[src/rtl/proc_seq_core.sv]
// Multi-cycle FETCH/EXEC processor core: req/ack instruction fetch, register file,
// ALU with zero flag, bounded call/data stack with sticky error, terminal HALT.
module proc_seq_core #(
    parameter int VALUE_WIDTH  = 8,
    parameter int PC_WIDTH     = 8,
    parameter int OPCODE_WIDTH = 4,
    parameter int REGS         = 4,
    parameter int STACK_DEPTH  = 8,
    localparam int RA = $clog2(REGS),
    localparam int IW = OPCODE_WIDTH + 2*RA + VALUE_WIDTH
) (
    input  logic                    clk,
    input  logic                    rst,
    output logic                    instr_req,
    output logic [PC_WIDTH-1:0]     instr_addr,
    input  logic                    instr_ack,
    input  logic [IW-1:0]           instr_data,
    output logic [OPCODE_WIDTH-1:0] op_code,
    output logic [VALUE_WIDTH-1:0]  alu_out,
    output logic                    zero_flag,
    output logic                    halted,
    output logic                    stack_err
);
    localparam int SW  = (VALUE_WIDTH > PC_WIDTH) ? VALUE_WIDTH : PC_WIDTH;
    localparam int SPW = $clog2(STACK_DEPTH + 1);
    localparam int SAW = (STACK_DEPTH > 1) ? $clog2(STACK_DEPTH) : 1;

    localparam logic [1:0] S_FETCH = 2'd0;
    localparam logic [1:0] S_EXEC  = 2'd1;
    localparam logic [1:0] S_HALT  = 2'd2;

    localparam logic [OPCODE_WIDTH-1:0] OP_LDI  = OPCODE_WIDTH'(1);
    localparam logic [OPCODE_WIDTH-1:0] OP_ADD  = OPCODE_WIDTH'(2);
    localparam logic [OPCODE_WIDTH-1:0] OP_SUB  = OPCODE_WIDTH'(3);
    localparam logic [OPCODE_WIDTH-1:0] OP_AND  = OPCODE_WIDTH'(4);
    localparam logic [OPCODE_WIDTH-1:0] OP_OR   = OPCODE_WIDTH'(5);
    localparam logic [OPCODE_WIDTH-1:0] OP_XOR  = OPCODE_WIDTH'(6);
    localparam logic [OPCODE_WIDTH-1:0] OP_JMP  = OPCODE_WIDTH'(7);
    localparam logic [OPCODE_WIDTH-1:0] OP_JZ   = OPCODE_WIDTH'(8);
    localparam logic [OPCODE_WIDTH-1:0] OP_CALL = OPCODE_WIDTH'(9);
    localparam logic [OPCODE_WIDTH-1:0] OP_RET  = OPCODE_WIDTH'(10);
    localparam logic [OPCODE_WIDTH-1:0] OP_PUSH = OPCODE_WIDTH'(11);
    localparam logic [OPCODE_WIDTH-1:0] OP_POP  = OPCODE_WIDTH'(12);
    localparam logic [OPCODE_WIDTH-1:0] OP_HALT = OPCODE_WIDTH'(13);

    typedef struct packed {
        logic [OPCODE_WIDTH-1:0] op;
        logic [RA-1:0]           rd;
        logic [RA-1:0]           rs;
        logic [VALUE_WIDTH-1:0]  imm;
    } instr_t;

    logic [1:0]                         state;
    logic                               run;
    logic [PC_WIDTH-1:0]                pc;
    instr_t                             ir;
    logic [REGS-1:0][VALUE_WIDTH-1:0]   regs;
    logic [STACK_DEPTH-1:0][SW-1:0]     stack;
    logic [SPW-1:0]                     sp;

    logic [VALUE_WIDTH-1:0] rd_val, rs_val, res;
    logic [PC_WIDTH-1:0]    pc_inc, pc_next, imm_pc;
    logic [SW-1:0]          stk_top, push_val;
    logic                   wr_en, push_en, pop_en, err, halt_op, stk_full, stk_empty;

    // run holds req low for the first cycle out of reset
    assign instr_req  = run && (state == S_FETCH);
    assign instr_addr = pc;
    assign halted     = (state == S_HALT);

    always_comb begin
        rd_val    = regs[ir.rd];
        rs_val    = regs[ir.rs];
        pc_inc    = pc + 1'b1;
        imm_pc    = PC_WIDTH'(ir.imm);
        stk_full  = (sp == SPW'(STACK_DEPTH));
        stk_empty = (sp == '0);
        stk_top   = stack[SAW'(sp - 1'b1)];
        pc_next   = pc_inc;
        res       = '0;
        push_val  = '0;
        wr_en     = 1'b0;
        push_en   = 1'b0;
        pop_en    = 1'b0;
        err       = 1'b0;
        halt_op   = 1'b0;
        case (ir.op)
            OP_LDI:  begin res = ir.imm;          wr_en = 1'b1; end
            OP_ADD:  begin res = rd_val + rs_val; wr_en = 1'b1; end
            OP_SUB:  begin res = rd_val - rs_val; wr_en = 1'b1; end
            OP_AND:  begin res = rd_val & rs_val; wr_en = 1'b1; end
            OP_OR:   begin res = rd_val | rs_val; wr_en = 1'b1; end
            OP_XOR:  begin res = rd_val ^ rs_val; wr_en = 1'b1; end
            OP_JMP:  pc_next = imm_pc;
            OP_JZ:   if (zero_flag) pc_next = imm_pc;
            OP_CALL: begin
                if (stk_full) err = 1'b1;
                else begin
                    push_en  = 1'b1;
                    push_val = SW'(pc_inc);
                    pc_next  = imm_pc;
                end
            end
            OP_RET: begin
                if (stk_empty) err = 1'b1;
                else begin
                    pop_en  = 1'b1;
                    pc_next = PC_WIDTH'(stk_top);
                end
            end
            OP_PUSH: begin
                if (stk_full) err = 1'b1;
                else begin
                    push_en  = 1'b1;
                    push_val = SW'(rs_val);
                end
            end
            OP_POP: begin
                if (stk_empty) err = 1'b1;
                else begin
                    pop_en = 1'b1;
                    wr_en  = 1'b1;
                    res    = VALUE_WIDTH'(stk_top);
                end
            end
            OP_HALT: halt_op = 1'b1;
            default: ;
        endcase
        // a faulting stack op leaves PC on the offending instruction
        if (err) pc_next = pc;
    end

    always_ff @(posedge clk) begin
        if (!rst) begin
            state     <= S_FETCH;
            run       <= 1'b0;
            pc        <= '0;
            ir        <= '0;
            regs      <= '0;
            sp        <= '0;
            op_code   <= '0;
            alu_out   <= '0;
            zero_flag <= 1'b0;
            stack_err <= 1'b0;
        end else begin
            run <= 1'b1;
            case (state)
                S_FETCH: begin
                    if (instr_req && instr_ack) begin
                        ir    <= instr_data;
                        state <= S_EXEC;
                    end
                end
                S_EXEC: begin
                    op_code <= ir.op;
                    pc      <= pc_next;
                    if (wr_en) begin
                        regs[ir.rd] <= res;
                        alu_out     <= res;
                        zero_flag   <= (res == '0);
                    end
                    if (push_en)     sp <= sp + 1'b1;
                    else if (pop_en) sp <= sp - 1'b1;
                    if (err) stack_err <= 1'b1;
                    state <= (err || halt_op) ? S_HALT : S_FETCH;
                end
                default: state <= S_HALT;
            endcase
        end
    end

    always_ff @(posedge clk) begin
        if (rst && state == S_EXEC && push_en) stack[SAW'(sp)] <= push_val;
    end

endmodule

[config.mk]
export PLATFORM = asap7
export DESIGN_NAME = proc_seq_core
export DESIGN_NICKNAME = d
export VERILOG_FILES = /design/src/rtl/proc_seq_core.sv
export SDC_FILE = /design/constraint.sdc
export NUM_CORES = 1
export LEC_CHECK = 0
export BUFFER_PORTS_ARGS = -buffer_cell BUFx2_ASAP7_75t_R
export CORE_MARGIN = 1.5
export CORE_UTILIZATION = 55
export CORNER = BC
export CTS_CLUSTER_DIAMETER = 8
export DETAILED_ROUTE_END_ITERATION = 16
export PLACE_DENSITY = 0.84
export SYNTH_ARGS = -nofsm -noshare
export SYNTH_HDL_FRONTEND = slang
export SYNTH_SLANG_ARGS = --single-unit
[constraint.sdc]
# times in ps, capacitances in fF
create_clock -name clk -period 820 [get_ports clk]
set_clock_uncertainty 10 [all_clocks]
set_input_delay 164 -clock clk [delete_from_list [all_inputs] [get_ports clk]]
set_output_delay 164 -clock clk [all_outputs]
set_load 1 [all_outputs]
# Word-level counts from Yosys, hierarchy flattened
# Index checks and enable logic that the tools add are counted.
[totals]
ff_bits = 141
in_bits = 19
out_inout_bits = 24
[op_classes]
n_addsub = 5
order_cmp = 6
n_eq_ne = 17
muxes = 36
bitwise = 4
n_reduce_logical = 19
[ops]
columns = ["op", "count"]
rows = [
  ["8-bit 2-to-1 mux", 11],
  ["64-bit bitwise mux", 1],
  ["8-bit case mux with 7 select lines", 1],
  ["8-bit binary-select mux with 2-bit select", 2],
  ["32-bit bitwise mux", 1],
  ["8-bit case mux with 4 select lines", 1],
  ["4-bit equality test, second input constant", 7],
  ["8-bit binary-select mux with 3-bit select", 1],
  ["8-bit demux with 3-bit select", 1],
  ["8-bit demux with 2-bit select", 1],
  ["4-bit by 3-bit equality test with 1-bit output, second input constant", 4],
  ["8-bit case mux with 2 select lines", 1],
  ["2-bit AND reduction", 5],
  ["8-bit by 1-bit adder with 8-bit output, second input constant", 1],
  ["8-bit adder", 1],
  ["8-bit AND", 1],
  ["4-bit by 2-bit equality test with 1-bit output, second input constant", 2],
  ["8-bit logical NOT", 1],
  ["3-bit by 4-bit less-than comparator with 1-bit output, second input constant", 2],
  ["1-bit 2-to-1 mux", 8],
  ["4-bit 2-to-1 mux", 2],
  ["8-bit OR", 1],
  ["8-bit subtractor", 1],
  ["8-bit XOR", 1],
  ["20 further kinds", 29],
]

# Logic depth before layout (Yosys ltp)
[logic_depth]
word_depth = 6
depth_mapped = 18

# Worst setup path after synthesis
# OpenSTA, ideal clock, no wires.
[synth_path]
path_type = "register to register"
start = "register ir[14] (netlist bit)"
end = "register zero_flag"
t_arrival_ps = 389.6
path_slack_ps = 410.3
path_stages_with_launch = 19
period_less_slack_ps = 409.7
path_cell_list = "DFFHQNx1 -> BUFx2 -> NAND2x1 -> OR3x1 -> BUFx2 -> AND2x2 -> XNOR2x2 -> FAx1 -> INVx1 -> FAx1 -> INVx1 -> FAx1 -> OA22x2 -> OA211x2 -> BUFx2 -> NAND2x1 -> OR4x1 -> NOR3x1 -> AO33x2"
[synth_via]
elab_chain_cells = 4
word_cells_on_any_way = 12
classes_between = "7 x eq/ne; 2 x mux; 3 x reduce/logical"
[synth_rtl]
columns = ["item", "line", "source"]
rows = [
  ["start: declaration", "56", "instr_t ir;"],
  ["start signal: assignment", "150", "ir <= instr_data;"],
  ["4-bit by 3-bit equality test with 1-bit output, or another cell as far along", "87", "case (ir.op)"],
  ["6-bit OR reduction (no line)", "n/a", ""],
  ["1-bit case mux with 2 select lines", "87", ""],
  ["2-bit AND reduction (no line)", "n/a", ""],
  ["end signal: assignment", "160", "zero_flag <= (res == '0);"],
  ["end: declaration", "20", "output logic zero_flag,"],
]
# Several ways; a longest one is shown, not always the timed one.
# A chain may end at the register's enable or synchronous reset.

# Worst setup path after layout
[layout_path]
start = "register ir[8] (netlist bit)"
end = "register zero_flag"
[layout_via]
elab_chain_cells = 5
word_cells_on_any_way = 9
classes_between = "2 x add/sub; 3 x mux; 3 x bitwise; 1 x reduce/logical"
[layout_rtl]
columns = ["item", "line", "source"]
rows = [
  ["8-bit binary-select mux with 2-bit select *", "73", "rs_val = regs[ir.rs];"],
  ["8-bit 2-to-1 mux (not written as such) *", "73", ""],
  ["8-bit subtractor, or another cell as far along", "90", "OP_SUB: begin res = rd_val - rs_val; wr_en = 1'b1; end"],
  ["8-bit case mux with 7 select lines *", "87", ""],
  ["8-bit logical NOT *", "160", ""],
]
# Every way passes the cells marked *; elsewhere a longest branch is shown, timed or not. The select of a mux whose other input is x is not followed.

==> results.md <==
* Status: completed
* Count of cell types in the netlist at 38
* CTS tree: built
* Worst reg2reg path depth at 13
* IO Port Bufs at 42
* Gpl congestion at between 0.5 and 0.6
* Sum of negative setup slack at 0 ps
* Share of cells above drive strength 1 at a little over a third
* Total Die Area at about 320 µm²
* Crit-path max cell delay at 108 ps
* Post-CTS sizing at 0
* RSZ-0062 raised after global routing: false
* Drt pass-1 iters at 4
* Endpoint, Worst Hold: stack[39]
* Antenna Cells at 0
* Post-synthesis register bit count at roughly 140
* F_max at ~2.0 GHz
* Worst Hold Launch: stack[39]
* Fin util at 58.7%
* Delay-heaviest family, CP: compound AO/OA/AOI/OAI gates
* Via Count at ~9000
* Yosys warns at 1
* Flop2flop setup slack at between 300 and 400 ps
* Psw at approximately 170 µW
* Layout area overhead at 5.28%
* Synth Instances at between 900 and 1000
* I/O pins at 43
* Worst-Skew Late Latency at roughly 64 ps
* Max_cap viols at 0
* Placed insts at between 1000 and 1500
* Die height at ~18 µm
* Number of global-route vias before repair at 7646
* CTS H-tree lvls at 4
* Worst Path Buf+Inv at 1
* Final Hold Viols at 0
* Worst Path Max Fanout at 33
* Register clock-pin slew on the reported worst setup and hold paths at between 10 and 15 ps
* Largest net degree at the start of global routing at 80
* Leak at roughly 90 nW
* WHS Path Cells at 2
* Reg2reg start: ir[8]
* Crit path cell chain: OA211x2, OR4x1, AND2x2, XNOR2x2, FAx1, INVx1, FAx1, OA22x2, OA211x2, NAND2x1, OR4x1, NOR3x1, AO33x2
* Core area at roughly 210 µm²
* DRT antenna net count at 0
* Clock power share at between 40% and 50%
* DR WL/cell at roughly 2.4 µm
* DR vias/cell at 8.19
* Max Slew Vio Count at 0
* Fin crit period at around 490 ps
* RR Endpoint: zero_flag
* Grt ovf at 0
* DRT iter0 DRCs at 224
* Net Sw Frac at around 25%
* Initial Util at between 50% and 60%
* # rows at 54
* Slew @ Worst Pin at between 200 and 250 ps
* All-Layer GR Usage at under 10%
* Drt drc at 0
* DP Wirelength at about 1700 µm
* Routed wire length at 2560 µm
* Clock buffer depth at 2
* Syn Area/Cell at 0.122 µm²
* Register share of total power at 39.8%
* Crit path capture type: flip-flop
* Nets@finish at approximately 1000
* Critical path startpoint category: flip-flop
* Sink Count at approximately 140
* Clock root cell: BUFx4
* Worst hold path class: flip-flop to flip-flop
* Number of post-CTS setup repair buffers at 0
* Internal cell power at 530 µW
* Pre-CTS WS at roughly 340 ps
* CP max-delay cell: DFFHQNx1
* Hold buffers post-CTS at 0
* Fill cells at roughly 1100
* Arr. time, crit path at roughly 540 ps
* Post-Syn Area at between 100 and 150 µm²
* Worst slew margin at 34.0%
* Chip Width at 17.8 µm
* Fin cells at 1087
* Final period util at 59.7%
* Max IR drop VDD at 1.83 mV
* CP required at between 800 and 900 ps
* CTS Buf Count at 17
* Final Setup Violations at 0
* Final worst slack at 330 ps
* Setup CP Type: flip-flop to flip-flop
* Post-synthesis sequential area ratio at 34.3%
* Pwr Density at 5560 mW/mm²
* First-pass GRT wire length at between 4000 and 5000 µm
* Post-Syn Nets at 1005
* Combinational cell fraction of total power at 17.7%
[stage by stage]
stage | total power [mW] | instance area (µm²) | hold WS (ps)
2_1_floorplan | 0.398 | 120 | 33.0
3_5_place_dp | 0.410 | 120 | 33.7
6_report | 0.702 | 126 | 34.6
4_1_cts | 0.701 | 126 | 34.4
5_1_grt | 0.715 | 126 | 35.8
3_3_place_gp | 0.409 | 120 | 33.8
[layer usage]
metal  up-vias  global-route usage, %  part of all wire, %  wire length (µm)
M5           0                   2.17                  2.7                69
M2        4756                   24.7                   38               976
M1        3366                      -                    -                 -
M7           -                      0                    0                 0
M6           0                      0                    0                 0
M4          71                   2.96                   14               360
M3         714                   17.6                   45              1160
[worst min-delay path, cell delays in order (launching register included)]
cell      delay (ps)
DFFHQNx1          38
NAND2x1            7
OA21x2            11
[power groups by stage]
stage	sequential (mW)	clock, mW	combinational [mW]
floorplan	0.281	0	0.117
global placement	0.287	0	0.122
detailed placement	0.287	0	0.122
CTS	0.280	0.298	0.123
global route	0.280	0.307	0.129
finish	0.280	0.298	0.124
[worst max path at each step]
stage | to | start | slack, ps | cells after the start
3_3_place_gp | zero_flag | ir[8] | 342 | 13
2_1_floorplan | zero_flag | ir[14] | 410 | 18
6_report | zero_flag | ir[8] | 330 | 13
4_1_cts | zero_flag | ir[8] | 340 | 13
3_5_place_dp | zero_flag | ir[8] | 336 | 13
5_1_grt | zero_flag | ir[8] | 324 | 13
[layout make-up]
cell class | instances | area [µm²] | area share (%)
Timing Repair Buffer | 43 | 3.15 | 2.50
Multi-Input combinational cell | 674 | 68.9 | 54.6
Sequential cell | 141 | 41.1 | 32.6
Tap cell | 108 | 3.15 | 2.50
Clock buffer | 26 | 5.64 | 4.47
Clock inverter | 1 | 0.117 | 0.0924
Inverter | 94 | 4.11 | 3.26
[cell usage after synthesis, drive strengths merged]
library cell	number	area, µm²
AOI21	8	0.933
AND2	26	2.27
AO221	7	1.02
AND3	24	2.11
BUF	74	5.73
NOR2	23	2.01
FA	3	0.612
OAI21	15	1.75
AO22	6	0.787
OR4	6	0.627
OR2	14	1.22
AND4	1	0.102
OA211	123	14.3
AO21	94	8.25
NOR3	1	0.160
OR3	42	3.67
AO32	8	0.933
OR5	1	0.117
NAND2	150	13.1
AOI22	1	0.146
DFFHQN	141	41.1
INV	94	4.11
XNOR2	23	3.73
AO31	1	0.233
OAI22	3	0.437
OA21	82	8.37
OA31	3	0.656
MAJ	3	0.394
AO33	1	0.146
OA22	3	0.437
XOR2	2	0.321
[sequential cells by signal (all words and copies together) (netlist names)]
register,count
alu_out,8
imm_pc,8
instr_addr,8
ir,8
op_code,4
regs,32
run,1
sp,4
stack,64
stack_err,1
state,2
zero_flag,1
[cells by family after synthesis]
family / Yosys count / synth area share, %
adders and majority gates: 6 / 0.839
AOI/OAI and AO/OA: 355 / 32.1
and+or+nand+nor: 288 / 21.2
buffers and inverters: 168 / 8.21
DFF: 141 / 34.3
xor gates and xnor gates: 25 / 3.38
[layout by cell type, fill, tap and decap left out, drive strengths merged, types with 6 or more instances in the layout]
cell type | Yosys | layout
DFFHQN | 141 | 141
AO221 | 7 | 7
OA21 | 82 | 82
AO21 | 94 | 94
NAND2 | 150 | 150
OA211 | 123 | 123
XNOR2 | 23 | 23
INV | 94 | 95
OR3 | 42 | 42
AND3 | 24 | 24
AO32 | 8 | 8
OR4 | 6 | 6
AOI21 | 8 | 8
OR2 | 14 | 14
BUF | 74 | 69
AO22 | 6 | 6
NOR2 | 23 | 23
AND2 | 26 | 26
OAI21 | 15 | 15
Power figures use the tool's default switching activity.
